[config.mk]
export PLATFORM = ihp-sg13g2
export DESIGN_NAME = timer_bus_client
export DESIGN_NICKNAME = d
export VERILOG_FILES = /design/src/rtl/timer_bus_client.sv
export SDC_FILE = /design/constraint.sdc
export NUM_CORES = 1
export LEC_CHECK = 0
export ABC_CLOCK_PERIOD_IN_PS = 5600
export BUFFER_PORTS_ARGS = -buffer_cell sg13g2_buf_4
export CORE_AREA = 24 24 243 246
export DETAILED_ROUTE_END_ITERATION = 8
export DIE_AREA = 0 0 267 270
export PLACE_DENSITY = 0.81
export SYNTH_ARGS = -nofsm -noshare
export SYNTH_HDL_FRONTEND = slang
export SYNTH_SLANG_ARGS = --single-unit
[constraint.sdc]
create_clock -name clk -period 5.6 [get_ports clk]
set_input_delay 0.56 -clock clk [delete_from_list [all_inputs] [get_ports clk]]
set_output_delay 0.56 -clock clk [all_outputs]
set_load 0.02 [all_outputs]
[src/rtl/timer_bus_client.sv]
// Bus initiator for the 64-bit machine timer: atomic hi-lo-hi reads, ordered mtimecmp writes, relative arm.
// Optional periodic self re-arm is enabled with `define TIMER_CLIENT_PERIODIC_EN.
module timer_bus_client #(
    parameter logic [31:0] BASE_ADDR = 32'h4000_0000,
    parameter int          MAX_RETRY = 4
) (
    input  logic        clk,
    input  logic        rst,
    input  logic        req_valid,
    output logic        req_ready,
    input  logic [1:0]  req_op,
    input  logic [63:0] req_data,
    output logic        rsp_valid,
    output logic [63:0] rsp_data,
    output logic        rsp_err,
    output logic [31:0] addr,
    output logic [31:0] wdata,
    output logic [3:0]  wr,
    output logic        rstrb,
    input  logic [31:0] rdata
`ifdef TIMER_CLIENT_PERIODIC_EN
   ,input  logic        irq,
    input  logic        periodic_on,
    input  logic [31:0] period
`endif
);

    typedef enum logic [2:0] {
        S_IDLE, S_RD_HI1, S_RD_LO, S_RD_HI2, S_WR_HIFF, S_WR_LO, S_WR_HI, S_RESP
    } state_t;

    localparam logic [1:0] OP_RD_CMP = 2'b01;
    localparam logic [1:0] OP_WRITE  = 2'b10;
    localparam logic [1:0] OP_ARM    = 2'b11;
    localparam logic [3:0] RETRY_LAST = 4'(MAX_RETRY - 1);

    state_t      state_q, state_d;
    logic [1:0]  op_q, op_d;
    logic [31:0] hi1_q, hi1_d;
    logic [31:0] lo_q, lo_d;
    logic [63:0] wval_q, wval_d;
    logic [3:0]  retry_q, retry_d;
    logic [63:0] rsp_data_q, rsp_data_d;
    logic        rsp_err_q, rsp_err_d;
    logic        start_int;
    logic [31:0] rd_base;

`ifdef TIMER_CLIENT_PERIODIC_EN
    logic        internal_q, internal_d;
    logic [63:0] cmp_sh_q, cmp_sh_d;
    assign start_int = (state_q == S_IDLE) && irq && periodic_on;
`else
    assign start_int = 1'b0;
`endif

    assign rd_base = BASE_ADDR + ((op_q == OP_RD_CMP) ? 32'h8 : 32'h0);

    always_ff @(posedge clk or posedge rst) begin
        if (rst) begin
            state_q    <= S_IDLE;
            op_q       <= 2'b00;
            hi1_q      <= 32'd0;
            lo_q       <= 32'd0;
            wval_q     <= 64'd0;
            retry_q    <= 4'd0;
            rsp_data_q <= 64'd0;
            rsp_err_q  <= 1'b0;
`ifdef TIMER_CLIENT_PERIODIC_EN
            internal_q <= 1'b0;
            cmp_sh_q   <= 64'd0;
`endif
        end else begin
            state_q    <= state_d;
            op_q       <= op_d;
            hi1_q      <= hi1_d;
            lo_q       <= lo_d;
            wval_q     <= wval_d;
            retry_q    <= retry_d;
            rsp_data_q <= rsp_data_d;
            rsp_err_q  <= rsp_err_d;
`ifdef TIMER_CLIENT_PERIODIC_EN
            internal_q <= internal_d;
            cmp_sh_q   <= cmp_sh_d;
`endif
        end
    end

    always_comb begin
        state_d    = state_q;
        op_d       = op_q;
        hi1_d      = hi1_q;
        lo_d       = lo_q;
        wval_d     = wval_q;
        retry_d    = retry_q;
        rsp_data_d = rsp_data_q;
        rsp_err_d  = rsp_err_q;
`ifdef TIMER_CLIENT_PERIODIC_EN
        internal_d = internal_q;
        cmp_sh_d   = cmp_sh_q;
`endif
        case (state_q)
            S_IDLE: begin
                if (start_int) begin
`ifdef TIMER_CLIENT_PERIODIC_EN
                    wval_d     = cmp_sh_q + {32'd0, period};
                    internal_d = 1'b1;
`endif
                    state_d = S_WR_HIFF;
                end else if (req_valid) begin
`ifdef TIMER_CLIENT_PERIODIC_EN
                    internal_d = 1'b0;
`endif
                    op_d    = req_op;
                    wval_d  = req_data;
                    retry_d = 4'd0;
                    state_d = (req_op == OP_WRITE) ? S_WR_HIFF : S_RD_HI1;
                end
            end
            S_RD_HI1: begin
                hi1_d   = rdata;
                state_d = S_RD_LO;
            end
            S_RD_LO: begin
                lo_d    = rdata;
                state_d = S_RD_HI2;
            end
            S_RD_HI2: begin
                if (rdata == hi1_q) begin
                    if (op_q == OP_ARM) begin
                        // wval still holds the delta here; it becomes the absolute compare value
                        wval_d  = {hi1_q, lo_q} + wval_q;
                        state_d = S_WR_HIFF;
                    end else begin
                        rsp_data_d = {hi1_q, lo_q};
                        rsp_err_d  = 1'b0;
                        state_d    = S_RESP;
                    end
                end else if (retry_q == RETRY_LAST) begin
                    rsp_data_d = {rdata, lo_q};
                    rsp_err_d  = 1'b1;
                    state_d    = S_RESP;
                end else begin
                    retry_d = retry_q + 4'd1;
                    state_d = S_RD_HI1;
                end
            end
            S_WR_HIFF: state_d = S_WR_LO;
            S_WR_LO:   state_d = S_WR_HI;
            S_WR_HI: begin
                rsp_data_d = wval_q;
                rsp_err_d  = 1'b0;
                state_d    = S_RESP;
`ifdef TIMER_CLIENT_PERIODIC_EN
                cmp_sh_d = wval_q;
                if (internal_q) begin
                    rsp_data_d = rsp_data_q;
                    rsp_err_d  = rsp_err_q;
                    state_d    = S_IDLE;
                end
`endif
            end
            S_RESP:  state_d = S_IDLE;
            default: state_d = S_IDLE;
        endcase
    end

    always_comb begin
        addr      = BASE_ADDR;
        wdata     = 32'd0;
        wr        = 4'h0;
        rstrb     = 1'b0;
        rsp_valid = 1'b0;
        req_ready = 1'b0;
        case (state_q)
            S_IDLE:   req_ready = !rst && !start_int;
            S_RD_HI1, S_RD_HI2: begin
                addr  = rd_base + 32'h4;
                rstrb = 1'b1;
            end
            S_RD_LO: begin
                addr  = rd_base;
                rstrb = 1'b1;
            end
            // cmp_hi is parked at all-ones first so no intermediate value can trip irq
            S_WR_HIFF: begin
                addr  = BASE_ADDR + 32'hC;
                wdata = 32'hFFFF_FFFF;
                wr    = 4'hF;
            end
            S_WR_LO: begin
                addr  = BASE_ADDR + 32'h8;
                wdata = wval_q[31:0];
                wr    = 4'hF;
            end
            S_WR_HI: begin
                addr  = BASE_ADDR + 32'hC;
                wdata = wval_q[63:32];
                wr    = 4'hF;
            end
            S_RESP:   rsp_valid = 1'b1;
            default: ;
        endcase
    end

    assign rsp_data = rsp_data_q;
    assign rsp_err  = rsp_err_q;

endmodule

; ---- Word-level counts from Yosys, hierarchy flattened
; Index checks and enable logic that the tools add are counted.
; W data, S select, Z words.
[totals]
word_cells = 72
output_inout_bits = 136
register_bits = 202
[classes]
muxes = 29
n_eq_ne = 19
n_addsub = 4
n_reduce_logical = 12
[op_table]
columns = op, n
row1 = $mux W64, 6
row2 = $pmux W64 S2, 2
row3 = $pmux W32 S4, 1
row4 = $pmux W32 S3, 1
row5 = $add A64 B64 Y64, 1
row6 = $add A31 B4 Y32 const A, 1
row7 = $add A32 B3 Y32 const B, 1
row8 = $eq A32 B32 Y1, 1
row9 = $pmux W3 S8, 1
row10 = $mux W4, 5
row11 = $eq A3 B3 Y1 const B, 4
row12 = $mux W3, 4
row13 = $ne A2 B2 Y1 const B, 5
row14 = $pmux W4 S2, 1
row15 = $reduce_and A4 Y1, 2
row16 = $eq A3 B2 Y1 const B, 2
row17 = $mux W1, 6
row18 = $ne A3 B3 Y1 const B, 2
row19 = $reduce_or A3 Y1, 2
row20 = $add A4 B1 Y4 const B, 1
row21 = $eq A2 B2 Y1 const B, 2
row22 = $eq A4 B2 Y1 const B, 1
row23 = $reduce_bool A2 Y1, 2
row24 = $reduce_or A2 Y1, 2
row25 = other kinds (8), 8

; ---- Logic depth before layout (Yosys ltp)
; Gate-level depths: netlist of run 1.
[logic_depth]
ltp_word = 5
ltp_mapped = 20
mapped_depth_nobuf = 14

; ---- Worst setup path after synthesis of run 1
; OpenSTA, ideal clock, no wires.
[synth_path]
path_kind = input-to-output
from = input port rst
to = output port req_ready
path_stages = 2
arrival_ns = 3.953
path_buffers = 0
setup_slack_ns = 1.087
required_time_ns = 5.040
path_cell_list = inv_1 > and2_1
[synth_between]
elab_chain_len = 2
[synth_lines]
columns = element, line_no
row1 = from (decl), 8  ; input logic rst,
row2 = $logic_not A1 Y1, 175  ; S_IDLE: req_ready = !rst && !start_int;
row3 = $mux W1, 174  ; case (state_q)
row4 = to (decl), 10  ; output logic req_ready,
; Every way passes these cells.

; ---- Final worst setup path of run 1
[layout_path]
from = register wval_q[1]
to = register wval_q[48]
[layout_between]
elab_chain_len = 4
[layout_lines]
columns = element, line_no
row1 = from (decl), 41  ; logic [63:0] wval_q, wval_d;
row2 = from (signal assigned), 77  ; wval_q <= wval_d;
row3 = $add A64 B64 Y64, 131  ; wval_d = {hi1_q, lo_q} + wval_q;
row4 = $mux W64, 129  ; if (op_q == OP_ARM) begin
row5 = $mux W64, 128  ; if (rdata == hi1_q) begin
row6 = $pmux W64 S2, 101  ; case (state_q)
; Every way passes these cells. The select of a mux whose other input is x is not followed.
; A chain may end at the register's enable or synchronous reset.

==> impl_metrics.ini, run 1 <==
[floorplanning]
core_sq_mm = 0.0480
dieWidth_um = 267
ios = 237
taps = 0
start_util_pct = 54.3
die_h_um = 270
placementRows = 58
die_area_sq_mm = 0.0721

[clock_network]
cts_max_path_buffers = 3
numCtsBuffers = 31
cts_num_sinks = 202
post_cts_resized = 0
cts.clk_slew.worst_paths_ns = 0.03
clockRootBuffer = buf_8
h-tree-depth = 2
insertion_delay_ns = 0.31
cts_tree = built
ctsHoldBuffers = 0
cts_setup_buffers = 0

[power]
power_mw = 9.31
ir_drop_mv = 4.74
power_density_mw_per_mm2 = 317
leakage_nw = 1370

[final_layout]
nets = 2134
drive_above_1_share_pct = 12.3
fin_area_sq_mm = 0.0294
fillers = 2474
n_antenna_cell = 0
syn_to_final_growth_pct = 12.9

[synth]
yosysWarningCount = 1
ys_seq_area_share_pct = 38.0
netlist_instances = 1888
synth-seq-cells = 202
yosysTopAreaCellShare_pct = 38.0
synth.area.top_cells = dfrbpq_1, o21ai_1, buf_1
syn_area_per_cell_sq_um = 13.8
synth_area_sq_mm = 0.0260
synth_cell_types = 41
synth_commonest_cells = o21ai_1, buf_1, dfrbpq_1
yosysMostFrequentCell = o21ai_1
synth_area_leader_cell = dfrbpq_1
yosys_most_used_dff = dfrbpq_1

[worst_hold_path]
min-delay-start = rsp_data[54]
holdPathStages = 2
hold_path_end = rsp_data[54]
min_path_type = register to register

[sta]
drv_slew = 0
finalSetupViolations = 0
drv_fanout = 0
setup_ws_ns = 2.59
finalSetupTns_ns = 0
grt_setup_unrepaired = no
fin_skew_ns = 0.0151
finalCritPeriodShare_pct = 53.8
holdWs_ns = 0.301
finalCriticalPeriod_ns = 3.01
maxSlewHeadroom_pct = 75.0
tightest_slew_ns = 0.628
finalHoldViolCount = 0
fmax_mhz = 332

[critical_path]
reg2reg_depth = 14
r2r-end = wval_q[48]
worstSetupStartpointType = register
cp-end-kind = register
ff2ff_setup_slack_ns = 2.59
r2r-start = wval_q[1]
crit_start = wval_q[1]
worstPathMaxFanout = 6
worstPathRequired_ns = 5.78
critPathArrivalTime_ns = 3.19
crit_type = register to register

[outcome]
status = finished clean

[placed_design]
dpl_worst_slack_ns = 2.43
placed_area_sq_mm = 0.0280
dp_hpwl_mm = 54.7
gp_congestion = 0.572
port_buffers = 206

[route]
routedWlPerCell_um = 33.2
drt-vias-per-instance = 6.91
first_iter_violations = 1392
vias = 14000
drc = 0
drt-pass1-iter-count = 5
finalWirelength_mm = 67.6
ant_nets = 0

[grt]
grt_pass1_wl_mm = 101
grt_pass1_vias = 13600
grt_max_degree = 9
antenna_found_initial = 0
grt_remaining_overflow = 0
track_usage_pct = 12.0

[job]
maxCapViolCount = 0
==> sequential cells by signal (all words and copies together), names as in the netlist <==
| register | flops |
|---|---|
| rsp_data | 64 |
| wval_q | 64 |
| hi1_q | 32 |
| lo_q | 32 |
| retry_q | 4 |
| state_q | 3 |
| op_q | 2 |
| rsp_err | 1 |
==> worst max-delay path: stages (launching register included) <==
cell      delay, ns
dfrbpq_1       0.22
or2_1          0.14
a221oi_1       0.23
o21ai_1        0.20
and4_1         0.13
o21ai_1        0.35
nand3b_1       0.35
a21oi_1        0.20
o21ai_1        0.25
a21o_1         0.21
nand4_1        0.06
nand4_1        0.14
xnor2_1        0.14
or4_1          0.18
nand4_1        0.05
==> worst max-delay path by stage <==
stage | end
floorplan | req_ready
global placement | wval_q[17]
detailed placement | wval_q[14]
CTS | wval_q[48]
global route | wval_q[48]
finish | wval_q[48]
==> layout by cell type (no fill, tap or decap), drive strengths merged, types with 31 or more instances in the layout <==
cell,synthesis,routed
inv,131,131
o21ai,234,234
dfrbpq,202,202
nand2,114,114
nor2,168,168
a22oi,105,105
nand4,31,31
mux2,65,65
nor3,45,45
and2,33,33
buf,277,395
xnor2,87,87
a21oi,113,113
a21o,33,33
xor2,36,36
nor2b,43,43
nand3,58,58
==> metal layers <==
layer   GRT usage, %  routed length (um)
Metal5             0                  43
Metal4         0.760                4630
Metal3          18.6               29700
Metal2          29.8               33100
==> cell type report <==
type	count	area (sq um)	share of cell area, %
inverter	131	715	2.43
timing repair buffer	361	4120	14.0
multi-input combinational	1276	13000	44.3
clock buffer	34	1430	4.88
sequential	202	9900	33.7
tie	30	218	0.741
==> metrics by stage <==
step / util [%] / cells
floorplan: - / 1916
global placement: 58.3 / 2000
detailed placement: 58.3 / 2000
CTS: 61.2 / 2034
global route: 61.2 / 2034
finish: 61.2 / 2034
==> where the power goes <==
| group | switching [mW] | internal, mW |
|---|---|---|
| clock network | 0.445 | 0.813 |
| registers | 0.617 | 2.94 |
| logic | 2.66 | 1.84 |
| total | 3.72 | 5.59 |
==> cell families after synthesis <==
family | after synthesis | share of synthesized area [%]
multiplexers | 65 | 4.54
AO/OA/AOI/OAI | 507 | 19.3
buffers and inverters | 408 | 12.0
XOR/XNOR | 123 | 6.86
flip-flops | 202 | 38.0
other | 2 | 0.0558
AND/OR/NAND/NOR | 581 | 19.2
Power figures use the tool's default switching activity.
==> run 2, diff against run 1 <==
- ABC_CLOCK_PERIOD_IN_PS: 5600 -> 2550
- CORE_AREA: 24 24 243 246 -> 24 24 247 250
- DIE_AREA: 0 0 267 270 -> 0 0 271 274
- PLACE_DENSITY: 0.81 -> 0.82
- clock period: 5.6 -> 2.55 ns (I/O delays scaled with it)
==> impl_metrics.ini, run 2 (synthesis results as in run 1) <==
[sta]
maxSlewHeadroom_pct = 74.8
finalCritPeriodShare_pct = 96.8
finalHoldViolCount = 0
tightest_slew_ns = 0.632
finalSetupTns_ns = 0
finalCriticalPeriod_ns = 2.47
fmax_mhz = 405
drv_fanout = 0
finalSetupViolations = 0
fin_skew_ns = 0.0136
setup_ws_ns = 0.0820
drv_slew = 0

[critical_path]
cp_slowest_cell = buf_1
cp.buffers_inverters = 2
cp_slowest_stage_delay_ns = 0.31
worstPathMaxFanout = 8
cp-end-kind = register
worstPathRequired_ns = 2.72
path_delay_family = simple AND/OR/NAND/NOR gates
worstPathCellList = xnor2_1 > nand4_1 > nor4_1 > nand2_1 > o21ai_1 > or2_1 > buf_1 > buf_1 > nand2_1 > o21ai_1 > nand2_1 > o21ai_1
crit_type = register to register
worstSetupStartpointType = register
critPathArrivalTime_ns = 2.64

[final_layout]
syn_to_final_growth_pct = 15.2
n_antenna_cell = 0
fillers = 2607
nets = 2189
final_cell_mix = o21ai_1, buf_4, dfrbpq_1
final_common_cell = o21ai_1
drive_above_1_share_pct = 13.6

[grt]
track_usage_pct = 11.8
grt_remaining_overflow = 0
antenna_found_initial = 0
grt_pass1_vias = 13800
grt_max_degree = 9
grt_pass1_wl_mm = 102

[power]
power.switching_mw = 8.28
power_frac_seq_pct = 37.1
power_density_mw_per_mm2 = 695
swShare_pct = 39.7
ir_drop_mv = 26.9
clkPwrFrac_pct = 13.3
intPower_mw = 12.6
leakage_nw = 1430
combPwrFrac_pct = 49.6
power_mw = 20.8

[floorplanning]
taps = 0
die_h_um = 274
dieWidth_um = 271
core_sq_mm = 0.0497
start_util_pct = 52.4
placementRows = 59
ios = 237
die_area_sq_mm = 0.0743

[route]
ant_nets = 0
drt-pass1-iter-count = 5
routedWlPerCell_um = 33.2
first_iter_violations = 1475
finalWirelength_mm = 69.4
drc = 0
vias = 14300
drt-vias-per-instance = 6.84

[clock_network]
cts.clk_slew.worst_paths_ns = 0.03
cts_max_path_buffers = 3
clockRootBuffer = buf_8
h-tree-depth = 2
ctsHoldBuffers = 0
numCtsBuffers = 31
cts_tree = built
insertion_delay_ns = 0.31
cts_num_sinks = 202

[placed_design]
gp_congestion = 0.552
dpl_worst_slack_ns = 0.0729
port_buffers = 206
dp_hpwl_mm = 55.9

[job]
maxCapViolCount = 0

[outcome]
status = finished clean

[worst_hold_path]
min_path_type = primary input to register
## run 2: worst paths after layout
| check | depth (start not counted) | end | slack, ns | from |
|---|---|---|---|---|
| hold reg to reg | 2 | rsp_data[45] | 0.30 | rsp_data[45] |
| hold / removal | 3 | lo_q[27] | 0.13 | rdata[27] |
| min in group asynchronous | 2 | rsp_err | 0.20 | rst |
| setup / recovery | 12 | rsp_data[25] | 0.08 | hi1_q[22] |
| setup reg to reg | 12 | rsp_data[25] | 0.08 | hi1_q[22] |
| max in group asynchronous | 5 | rsp_data[42] | 1.49 | rst |
## run 2: routing by layer
layer / GRT usage [%] / routed length, um / vias up
Metal1: - / - / 6846
Metal2: 28.8 / 32800 / 6592
Metal3: 18.4 / 30100 / 824
Metal4: 1.14 / 6160 / 23
Metal5: 0.112 / 290 / -
## run 2: worst reg2reg max path: stages, from the launching register on
cell and delay (ns):
dfrbpq_1 0.28, xnor2_1 0.14, nand4_1 0.25, nor4_1 0.21, nand2_1 0.19, o21ai_1 0.26, or2_1 0.17, buf_1 0.31
buf_1 0.25, nand2_1 0.09, o21ai_1 0.05, nand2_1 0.07, o21ai_1 0.06
## run 2: layout make-up
class | count | area [sq um] | area share (%)
clock buffer | 34 | 1430 | 4.78
inverter | 131 | 717 | 2.39
multi-input combinational | 1276 | 13100 | 43.5
sequential | 202 | 9900 | 33.0
tie | 30 | 218 | 0.726
timing repair buffer | 416 | 4680 | 15.6
## run 2: what timing repair did
action | CTS | global route
resized for setup | 0 | 12
setup endpoints to repair | 0 | 25
setup buffers | 0 | 15
hold endpoints to repair | 0 | 0
## run 2: power groups by stage
stage / sequential [mW] / clock (mW) / combinational, mW
5_1_grt: 7.88 / 2.87 / 11.2
3_3_place_gp: 7.65 / 0 / 9.70
4_1_cts: 7.69 / 2.77 / 10.1
6_report: 7.72 / 2.78 / 10.3
2_1_floorplan: 6.99 / 0 / 7.89
3_5_place_dp: 7.71 / 0 / 10.0
## run 2: metrics by stage
step / utilization (%) / cell area [sq um] / hold slack [ns] / std cells
final: 60.4 / 30000 / 0.132 / 2089
after global placement: 57.2 / 28400 / 0.294 / 2040
after CTS: 60.1 / 29800 / 0.119 / 2074
after detailed placement: 57.2 / 28400 / 0.294 / 2040
after floorplan: - / 26200 / 0.283 / 1916
after global routing: 60.4 / 30000 / 0.116 / 2089
==> run 3, diff against run 2 <==
- REMOVE_ABC_BUFFERS: default -> 1
==> impl_metrics.ini, run 3 (synthesis results as in run 1) <==
[outcome]
status = finished clean

[floorplanning]
placementRows = 59
core_sq_mm = 0.0497
start_util_pct = 52.4
die_h_um = 274
dieWidth_um = 271
die_area_sq_mm = 0.0743
ios = 237
taps = 0

[sta]
tightest_slew_ns = 0.556
fmax_mhz = 400
drv_fanout = 0
fin_skew_ns = 0.00858
drv_slew = 0
finalHoldViolCount = 0
grt_setup_unrepaired = yes
maxSlewHeadroom_pct = 77.8
finalCritPeriodShare_pct = 97.9
setup_ws_ns = 0.0525
finalSetupViolations = 0
finalCriticalPeriod_ns = 2.50

[critical_path]
worstSetupStartpointType = register
worstPathMaxFanout = 5
cp.buffers_inverters = 1
worstPathCellList = xnor2_1 > nor4_2 > and4_2 > o21ai_1 > buf_2 > and3_1 > o21ai_1 > a21oi_2 > a21o_1 > a22oi_1 > nor2_2 > xor2_1 > a21o_1 > a22oi_1
cp_slowest_cell = nor4_2
cp-end-kind = register
critPathArrivalTime_ns = 2.67
ff2ff_setup_slack_ns = 0.05
crit_type = register to register
cp_slowest_stage_delay_ns = 0.28
path_delay_family = compound AO/OA/AOI/OAI gates
worstPathRequired_ns = 2.72

[route]
drc = 0
finalWirelength_mm = 70.0
drt-pass1-iter-count = 6
wl_metal2_mm = 33.6
routedWlPerCell_um = 33.2
wl_metal3_mm = 31.4
vias = 14600
wl_metal4_mm = 4.96
ant_nets = 0
drt-vias-per-instance = 6.89
first_iter_violations = 1270

[grt]
grt_remaining_overflow = 0
grt_pass1_wl_mm = 103
antenna_found_initial = 0
grt_pass1_vias = 13700
grt_max_degree = 9
track_usage_pct = 11.9

[clock_network]
insertion_delay_ns = 0.31
h-tree-depth = 2
cts_max_path_buffers = 3
cts_num_sinks = 202
numCtsBuffers = 31
clockRootBuffer = buf_8
cts_tree = built
cts.clk_slew.worst_paths_ns = 0.03

[placed_design]
dpl_worst_slack_ns = -0.0373
port_buffers = 206
placed_area_sq_mm = 0.0285
gp_congestion = 0.563
dp_hpwl_mm = 56.3

[power]
ir_drop_mv = 19.1
leakage_nw = 1420
power_density_mw_per_mm2 = 700

[final_layout]
drive_above_1_share_pct = 14.3
fin_area_sq_mm = 0.0302
syn_to_final_growth_pct = 15.9
fillers = 2607
final_cell_mix = o21ai_1, buf_4, buf_1
multi_input_area_sq_mm = 0.0131
final_common_cell = o21ai_1
ff_latch_area_sq_mm = 0.00991
nets = 2212
final_util_pct = 60.8
n_antenna_cell = 0

[job]
maxCapViolCount = 0

[worst_hold_path]
min_path_type = primary input to register
[run 3: worst min-delay path: stages]
cell and delay, ns:
buf_4 0.07, nand2_1 0.04, o21ai_1 0.04
[run 3: power breakdown]
| group | internal, mW | switching (mW) |
|---|---|---|
| Sequential | 6.46 | 1.22 |
| Clock | 1.79 | 0.974 |
| Combinational | 4.41 | 6.28 |
| Total | 12.7 | 8.47 |
[run 3: final timing paths]
| path | cells after the start | start | end |
|---|---|---|---|
| min in group asynchronous | 2 | rst | op_q[1] |
| worst min register to register | 2 | rsp_data[61] | rsp_data[61] |
| worst max-delay path | 14 | lo_q[9] | wval_q[51] |
| worst max register to register | 14 | lo_q[9] | wval_q[51] |
| worst min-delay path | 3 | rdata[23] | lo_q[23] |
| max in group asynchronous | 5 | rst | rsp_data[14] |
[run 3: final cells by class]
cell class | count | area share (%)
clock buffers | 34 | 4.75
inverters | 131 | 2.37
multi-input cells | 1276 | 43.3
flip-flops and latches | 202 | 32.8
tie cells | 30 | 0.721
repair buffers | 439 | 16.0
[run 3: layer usage]
| metal | track usage (%) | vias up | part of all wire (%) |
|---|---|---|---|
| Metal5 | 0 | - | 0.054 |
| Metal4 | 0.400 | 10 | 7.1 |
| Metal3 | 18.8 | 850 | 45 |
| Metal2 | 29.4 | 6805 | 48 |
| Metal1 | - | 6888 | - |
[run 3: what timing repair did]
item                                    CTS  global route
setup buffers                             2            21
endpoints found under the setup margin    4            20
pin swaps                                 1            31
gates cloned                              0             0
hold buffers                              0             0
gates resized for setup                   1            20
hold endpoints to repair                  0             0
[run 3: per-stage QoR]
stage | TNS, ns | instances | hold slack (ns) | total power, mW
after floorplan | -560.08 | 1639 | 0.283 | 14.2
after global placement | 0 | 2055 | 0.290 | 17.4
after detailed placement | -0.0448 | 2055 | 0.297 | 17.8
after CTS | 0 | 2091 | 0.108 | 20.7
after global routing | -0.271 | 2112 | 0.108 | 22.2
final | 0 | 2112 | 0.131 | 21.1
